`src/rtl/fetch_unit_if.sv`:
```
// Instruction-memory request/ack bus between the fetch unit (master) and the
// instruction memory (slave).
interface fetch_unit_if #(
  parameter int PC_WIDTH = 8
);
  logic                imem_req;
  logic [PC_WIDTH-1:0] imem_addr;
  logic                imem_ack;
  logic [7:0]          imem_rdata;

  modport master (
    output imem_req,
    output imem_addr,
    input  imem_ack,
    input  imem_rdata
  );

  modport slave (
    input  imem_req,
    input  imem_addr,
    output imem_ack,
    output imem_rdata
  );
endinterface

```
`src/rtl/fetch_unit.sv`:
```
// nRISC instruction-fetch stage: PC, IR and the IDLE/FETCH/DECODE/UPDATE/HALT sequencer.
// Optional fetch watchdog enabled by defining FETCH_TIMEOUT_EN.
module fetch_unit #(
  parameter int                  PC_WIDTH       = 8,
  parameter logic [PC_WIDTH-1:0] RESET_PC       = '0,
  parameter int                  TIMEOUT_CYCLES = 16
) (
  input  logic                clock,
  input  logic                reset,
  input  logic                PcWrite,
  input  logic                Jump,
  input  logic                Bnez,
  input  logic                bnez_cond,
  input  logic [PC_WIDTH-1:0] jr_target,
  fetch_unit_if.master        imem,
  output logic [PC_WIDTH-1:0] pc,
  output logic [2:0]          opCode,
  output logic                funct,
  output logic                instr_valid,
  output logic                halted,
  output logic                fetch_fault
);

  localparam logic [2:0] ST_IDLE   = 3'd0;
  localparam logic [2:0] ST_FETCH  = 3'd1;
  localparam logic [2:0] ST_DECODE = 3'd2;
  localparam logic [2:0] ST_UPDATE = 3'd3;
  localparam logic [2:0] ST_HALT   = 3'd4;

  logic [2:0]          state_q, state_d;
  logic [PC_WIDTH-1:0] pc_q, pc_d;
  logic [7:0]          ir_q, ir_d;
  logic                timeout_hit;

  // Branch offset is the 5-bit signed field ir[4:0]; wraps modulo 2^PC_WIDTH.
  function automatic logic [PC_WIDTH-1:0] branch_target(input logic [PC_WIDTH-1:0] base,
                                                         input logic [4:0]          off);
    logic signed [PC_WIDTH-1:0] off_sx;
    off_sx = PC_WIDTH'($signed(off));
    return base + off_sx;
  endfunction

  always_comb begin
    state_d = state_q;
    pc_d    = pc_q;
    ir_d    = ir_q;
    case (state_q)
      ST_IDLE:   state_d = ST_FETCH;
      ST_FETCH: begin
        if (imem.imem_ack) begin
          ir_d    = imem.imem_rdata;
          state_d = ST_DECODE;
        end else if (timeout_hit) begin
          state_d = ST_HALT;
        end
      end
      ST_DECODE: state_d = ST_UPDATE;
      ST_UPDATE: begin
        if (!PcWrite) begin
          state_d = ST_HALT;
        end else begin
          state_d = ST_FETCH;
          if (Jump)                  pc_d = jr_target;
          else if (Bnez && bnez_cond) pc_d = branch_target(pc_q, ir_q[4:0]);
          else                       pc_d = pc_q + PC_WIDTH'(1);
        end
      end
      ST_HALT:   state_d = ST_HALT;
      default:   state_d = ST_IDLE;
    endcase
  end

  always_ff @(posedge clock or posedge reset) begin
    if (reset) begin
      state_q <= ST_IDLE;
      pc_q    <= RESET_PC;
      ir_q    <= '0;
    end else begin
      state_q <= state_d;
      pc_q    <= pc_d;
      ir_q    <= ir_d;
    end
  end

`ifdef FETCH_TIMEOUT_EN
  localparam int CNT_W = $clog2(TIMEOUT_CYCLES + 1);

  logic [CNT_W-1:0] cnt_q, cnt_d;
  logic             fault_q, fault_d;

  // The last unacknowledged FETCH cycle before the limit triggers the fault.
  assign timeout_hit = (state_q == ST_FETCH) && !imem.imem_ack &&
                       (cnt_q == CNT_W'(TIMEOUT_CYCLES - 1));

  always_comb begin
    cnt_d   = '0;
    fault_d = fault_q | timeout_hit;
    if ((state_q == ST_FETCH) && !imem.imem_ack && !timeout_hit)
      cnt_d = cnt_q + CNT_W'(1);
  end

  always_ff @(posedge clock or posedge reset) begin
    if (reset) begin
      cnt_q   <= '0;
      fault_q <= 1'b0;
    end else begin
      cnt_q   <= cnt_d;
      fault_q <= fault_d;
    end
  end

  assign fetch_fault = fault_q;
`else
  assign timeout_hit = 1'b0;
  assign fetch_fault = 1'b0;
`endif

  assign imem.imem_req  = (state_q == ST_FETCH);
  assign imem.imem_addr = pc_q;
  assign pc             = pc_q;
  assign opCode         = ir_q[7:5];
  assign funct          = ir_q[0];
  assign instr_valid    = (state_q == ST_DECODE) || (state_q == ST_UPDATE);
  assign halted         = (state_q == ST_HALT);

endmodule

```
`src/flat_wrapper.sv`:
```
// flat-port wrapper written by rule: the top's interface ports become plain ports
module fetch_unit_flat 
#(
  parameter int                  PC_WIDTH       = 8,
  parameter logic [PC_WIDTH-1:0] RESET_PC       = '0,
  parameter int                  TIMEOUT_CYCLES = 16
)
  (clock, reset, PcWrite, Jump, Bnez, bnez_cond, jr_target, pc, opCode, funct, instr_valid, halted, fetch_fault, imem_imem_req, imem_imem_addr, imem_imem_ack, imem_imem_rdata);
  fetch_unit_if #(.PC_WIDTH(PC_WIDTH)) imem_i ();
  input  logic clock;
  input  logic reset;
  input  logic PcWrite;
  input  logic Jump;
  input  logic Bnez;
  input  logic bnez_cond;
  input  logic [PC_WIDTH-1:0] jr_target;
  output logic [PC_WIDTH-1:0] pc;
  output logic [2:0] opCode;
  output logic funct;
  output logic instr_valid;
  output logic halted;
  output logic fetch_fault;
  output wire logic [$bits(imem_i.imem_req)-1:0] imem_imem_req;
  output wire logic [$bits(imem_i.imem_addr)-1:0] imem_imem_addr;
  input wire logic [$bits(imem_i.imem_ack)-1:0] imem_imem_ack;
  input wire logic [$bits(imem_i.imem_rdata)-1:0] imem_imem_rdata;
  assign imem_imem_req = imem_i.imem_req;
  assign imem_imem_addr = imem_i.imem_addr;
  assign imem_i.imem_ack = imem_imem_ack;
  assign imem_i.imem_rdata = imem_imem_rdata;
  fetch_unit #(.PC_WIDTH(PC_WIDTH), .RESET_PC(RESET_PC), .TIMEOUT_CYCLES(TIMEOUT_CYCLES)) u_core (.clock(clock), .reset(reset), .PcWrite(PcWrite), .Jump(Jump), .Bnez(Bnez), .bnez_cond(bnez_cond), .jr_target(jr_target), .imem(imem_i), .pc(pc), .opCode(opCode), .funct(funct), .instr_valid(instr_valid), .halted(halted), .fetch_fault(fetch_fault));
endmodule
```
`config.mk`:
```
export PLATFORM = ihp-sg13g2
export DESIGN_NAME = fetch_unit_flat
export DESIGN_NICKNAME = d
export VERILOG_FILES = /design/src/rtl/fetch_unit_if.sv /design/src/rtl/fetch_unit.sv /design/src/flat_wrapper.sv
export SDC_FILE = /design/constraint.sdc
export NUM_CORES = 1
export LEC_CHECK = 0
export CAP_MARGIN = 20
export CORE_MARGIN = 25
export CORE_UTILIZATION = 44
export DETAILED_ROUTE_END_ITERATION = 10
export DONT_BUFFER_PORTS = 1
export PLACE_DENSITY = 0.72
export SLEW_MARGIN = 25
export SYNTH_ARGS = -nofsm -noshare
export SYNTH_HDL_FRONTEND = slang
export SYNTH_SLANG_ARGS = --single-unit
export TNS_END_PERCENT = 1
```
`constraint.sdc`:
```
create_clock -name clock -period 1.6 [get_ports clock]
set_input_delay 0.08 -clock clock [delete_from_list [all_inputs] [get_ports clock]]
set_output_delay 0.08 -clock clock [all_outputs]
set_load 0.01 [all_outputs]
```
== Word level (Yosys, flattened, before mapping) ==
Index checks and enable logic that the tools add are counted.

* Add/sub/neg operators: 2
* Eq/ne operators: 5
* Mux-type cells: 5
* Reductions and logical operators: 5

{| class="wikitable"
|+ Operators by type and width
! operator !! number
|-
| 8-bit 2-to-1 mux || 2
|-
| 3-bit one-hot mux with 5 select lines || 1
|-
| 8-bit by 1-bit adder with 8-bit output (second input constant) || 1
|-
| 8-bit adder || 1
|-
| 3-bit by 2-bit equality test with 1-bit output (second input constant) || 2
|-
| 3-bit 2-to-1 mux || 2
|-
| 2-bit AND reduction || 2
|-
| 3-bit by 1-bit equality test with 1-bit output (second input constant) || 1
|-
| 3-bit equality test (second input constant) || 1
|-
| 3-bit zero test || 1
|-
| 2-bit by 1-bit != test with 1-bit output (second input constant) || 1
|-
| 1-bit logical AND || 1
|-
| 1-bit logical OR || 1
|}

* Register bits after elaboration: 19
* Input port bits: 23
* Output and inout bits: 24
* Logic and storage cells: 20

== Logic depth before layout (Yosys ltp) ==
* Depth after elaboration: 3
* Depth in mapped cells: 9
* Depth with buffers taken out: 7

== Worst setup path after synthesis ==
No wires, ideal clock.

* Path type: reg2reg
* Start point: register u_core.ir_q[0]
* End point: register u_core.pc_q[5] (netlist: u_core.imem.imem_addr[5])
* Library setup time: 0.123 ns
* Arrival: 1.290 ns
* Required time: 1.477 ns
* Setup slack: 0.187 ns
* Cell stages (with the launch flop): 9
* Path buffers: 1
* Period minus slack after synthesis: 1.413 ns
* Cell sequence: dfrbpq_1 -> nand3b_1 -> buf_4 -> a221oi_1 -> nor2_1 -> a221oi_1 -> mux2_2 -> nor4_1 -> nor3_1

* Word-level cells in the longest chain between the ends: 3

{| class="wikitable"
|+ RTL lines
! element !! line !! RTL
|-
| from (decl) || fetch_unit.sv:32 || <nowiki>logic [7:0] ir_q, ir_d;</nowiki>
|-
| from (signal assigned) || fetch_unit.sv:81 || <nowiki>ir_q <= ir_d;</nowiki>
|-
| 8-bit adder || fetch_unit.sv:40 || <nowiki>return base + off_sx;</nowiki>
|-
| 8-bit 2-to-1 mux || fetch_unit.sv:64 || <nowiki>else if (Bnez && bnez_cond) pc_d = branch_target(pc_q, ir_q[4:0]);</nowiki>
|-
| 8-bit 2-to-1 mux || fetch_unit.sv:63 || <nowiki>if (Jump) pc_d = jr_target;</nowiki>
|-
| to (signal assigned) || fetch_unit.sv:80 || <nowiki>pc_q <= pc_d;</nowiki>
|-
| to (decl) || fetch_unit.sv:31 || <nowiki>logic [PC_WIDTH-1:0] pc_q, pc_d;</nowiki>
|}

No other way between the ends.
A chain may end at the register's enable or synchronous reset.

== Worst setup path after layout ==
* Start point: register u_core.pc_q[0] (netlist: u_core.imem.imem_addr[0])
* End point: register u_core.pc_q[6] (netlist: u_core.imem.imem_addr[6])

* Word-level cells in the longest chain between the ends: 3
* Elaborated cells between the ends (all ways): 4
* Classes of those cells: 2 x add/sub; 2 x mux

{| class="wikitable"
|+ RTL lines
! element !! line
|-
| 8-bit by 1-bit adder with 8-bit output / 8-bit adder (equally long branches) || fetch_unit.sv:65, fetch_unit.sv:40
|-
| 8-bit 2-to-1 mux * || fetch_unit.sv:64
|-
| 8-bit 2-to-1 mux * || fetch_unit.sv:63
|}

Every way passes the cells marked *; elsewhere a longest branch is shown, timed or not.

==> results.toml <==
[outcome]
status = "complete, no violations"

[placement]
numPortBuffers = 0
dp_hpwl_um = 4440
routabilityCongestion = 0.498
dp.cells = 194
placed_cell_area_mm2 = 0.00259

[drt]
drt_iter0_drc = 85
drt_pre_antenna_iters = 4
wl_metal3_um = 2440
dr_wl_metal4_um = 120
ant_nets = 0
drt_wl_total_um = 5470
vias = 1347
metal2_length_um = 2900
post_drt_via_cell_ratio = 6.64
wl_per_cell_um = 26.9
post-route-drc-count = 0

[clock_tree]
root_buffer = "buf_4"
cts.sinks = 19
cts_buffers = 5
cts.clk_slew.worst_paths_ns = 0.04
cts_tree = "done"
cts_resized = 0
clock_path_buffers = 2
ctsHtreeMaxLevel = 2
worstSkewPairLatency_ns = 0.19

[yosys]
synth_seq_area_share_pct = 35.3
avgSynthCellArea_um2 = 13.3
yosys_warnings = 1
syn_inst = 198
ys_ff_latch = 19
postSynthNetCount = 221
netlist_area_mm2 = 0.00263
ys.flop_type = "dfrbpq_1"
yosysUniqueCellTypes = 29

[worst_setup_path]
crit_required_ns = 1.68
worstSetupStartpoint = "u_core.imem.imem_addr[0]$_DFFE_PP0P_"
r2r_cells = 7
path_max_fanout = 6
critPathKind = "flip-flop to flip-flop"
cp-end-kind = "flip-flop"
r2r-start = "u_core.imem.imem_addr[0]$_DFFE_PP0P_"
worst-endpoint-arrival_ns = 1.47
cp-start-kind = "flip-flop"

[grt]
grtUsageTotal_pct = 4.74
grt_overflow = 0
antenna_found_initial = 0
grt_pass1_wl_um = 8460
use_metal4_pct = 0.0291
first_global_vias = 1290
grt_max_degree = 19
gr-usage-metal3_pct = 7.54
top_usage_layer = "Metal2"
grt_util_metal2_pct = 11.9

[timing]
fin_setup_tns_ns = 0
drv_fanout = 0
grt_setup_unrepaired = "false"
fin_crit_ns = 1.40
fin_hold_ws_ns = 0.0173
skew_ns = 0.00310
hold_violations = 0
worstMarginPinSlew_ns = 0.265
finalMaxSlewViolations = 0
fin_crit_sh_pct = 87.3
fmax_mhz = 716
setup-violations-final = 0
slew-limit-headroom_pct = 89.4

[min_path]
hold_class = "input pin to flip-flop"
min_from = "imem_imem_rdata[4]"
min_path_cells = 1

[cells_and_area]
drive_gt1_share_pct = 3.94
syn_to_final_growth_pct = 2.82
utilization_pct = 46.7
antenna_cells = 0
fin_nets = 227
instances_no_fill = 203
final_cell_area_mm2 = 0.00271

[floorplan]
die_area_mm2 = 0.0162
start_util_pct = 45.4
num_rows = 20
taps = 0
die_h_um = 127
coreArea_mm2 = 0.00581
die_x_um = 127
io_pins = 47

[pwr]
powerDensity_mw_per_mm2 = 790
power.leakage_nw = 203
irDropWorstVdd_v = 0.00722

[flow_run]
cap_viol_max_count = 0
metrics by stage:
step	total power, mW	worst slack [ns]
floorplan	1.74	0.187
global placement	1.91	0.218
detailed placement	1.92	0.164
CTS	2.15	0.156
global route	2.31	0.0849
finish	2.14	0.204
area by class of cell:
class                   count  area (µm²)
clock buffers               5        72.6
inverters                  11        59.9
flip-flops and latches     19         931
multi-input cells         146        1470
clock inverters             1        5.44
fillers                   360        3100
tie cells                   1        7.26
repair buffers             20         165
where the power goes:
| part | switching (mW) | total (mW) | internal, mW |
|---|---|---|---|
| clock network | 0.106 | 0.223 | 0.117 |
| logic | 0.462 | 0.804 | 0.341 |
| registers | 0.177 | 1.11 | 0.935 |
| total | 0.745 | 2.14 | 1.39 |
sequential cells by signal, summed over array words and instances (netlist names):
register and cells:
u_core.ir_q 8, u_core.state_q 3, u_core.imem.imem_addr 8
repair_timing:
item / in CTS / in global routing
setup buffers: 0 / 1
endpoints found under the hold margin: 2 / 0
setup endpoints to repair: 0 / 1
hold buffers: 2 / 0
cell usage in the layout, fill, tap and decap left out, types with 4 or more instances in the layout:
master	count
nand3_1	12
a21o_1	4
o21ai_1	22
buf_1	17
nor3_1	8
nand2b_1	7
and3_1	5
mux2_1	7
nand2_1	17
inv_1	12
dfrbpq_1	19
buf_4	5
a21oi_1	11
and2_1	4
a221oi_1	7
nor2_1	19
a22oi_1	5
routing by layer:
metal | vias up | part of all wire, %
Metal1 | 712 | -
Metal2 | 603 | 53
Metal3 | 29 | 45
Metal4 | 3 | 2.2
Metal5 | - | 0.11
worst paths after layout:
check | end | slack (ns)
setup reg to reg | u_core.imem.imem_addr[6]$_DFFE_PP0P_ | 0.20
hold / removal | u_core.ir_q[4]$_DFFE_PP0P_ | 0.02
hold reg to reg | u_core.state_q[0]$_DFFE_PP0P_ | 0.30
max in group asynchronous | u_core.imem.imem_addr[1]$_DFFE_PP0P_ | 1.15
setup / recovery | u_core.imem.imem_addr[6]$_DFFE_PP0P_ | 0.20
min in group asynchronous | u_core.ir_q[6]$_DFFE_PP0P_ | 0.14
critical path: stages, from the launching register on:
cell and delay, ns:
dfrbpq_1 0.20, a21o_1 0.17, a22oi_1 0.20, o21ai_1 0.11, o21ai_1 0.16, mux2_1 0.20
a21o_1 0.12, a21o_1 0.11
cell usage after synthesis (2+ instances only):
library cell,number,share of area (%)
or3_1,2,0.96
nor4_1,2,0.83
buf_1,18,5.0
nand2_1,17,4.7
nand3_1,12,4.1
nor2b_1,3,1.0
mux2_1,7,4.8
nand3b_1,3,1.4
buf_4,2,1.1
mux2_2,2,1.5
nor2_1,19,5.2
a221oi_1,7,3.9
and3_1,5,2.4
and2_1,4,1.4
nand2b_1,7,2.4
a22oi_1,5,2.1
nor3_1,8,2.8
a21o_1,4,1.9
or2_1,2,0.69
a21oi_1,11,3.8
dfrbpq_1,19,35
o21ai_1,22,7.6
inv_1,11,2.3
cells by family (layout without fill, tap and decap cells):
kind of cell    Yosys count  count (layout)  synth area share (%)
xor+xnor                  2               2                  1.10
buf+inv                  32              37                  8.68
mux                       9               9                  6.34
simple gates             86              86                  29.1
compound gates           49              49                  19.2
other cells               1               1                 0.276
flops                    19              19                  35.3
Note: power is estimated with default switching activity, not from simulation.
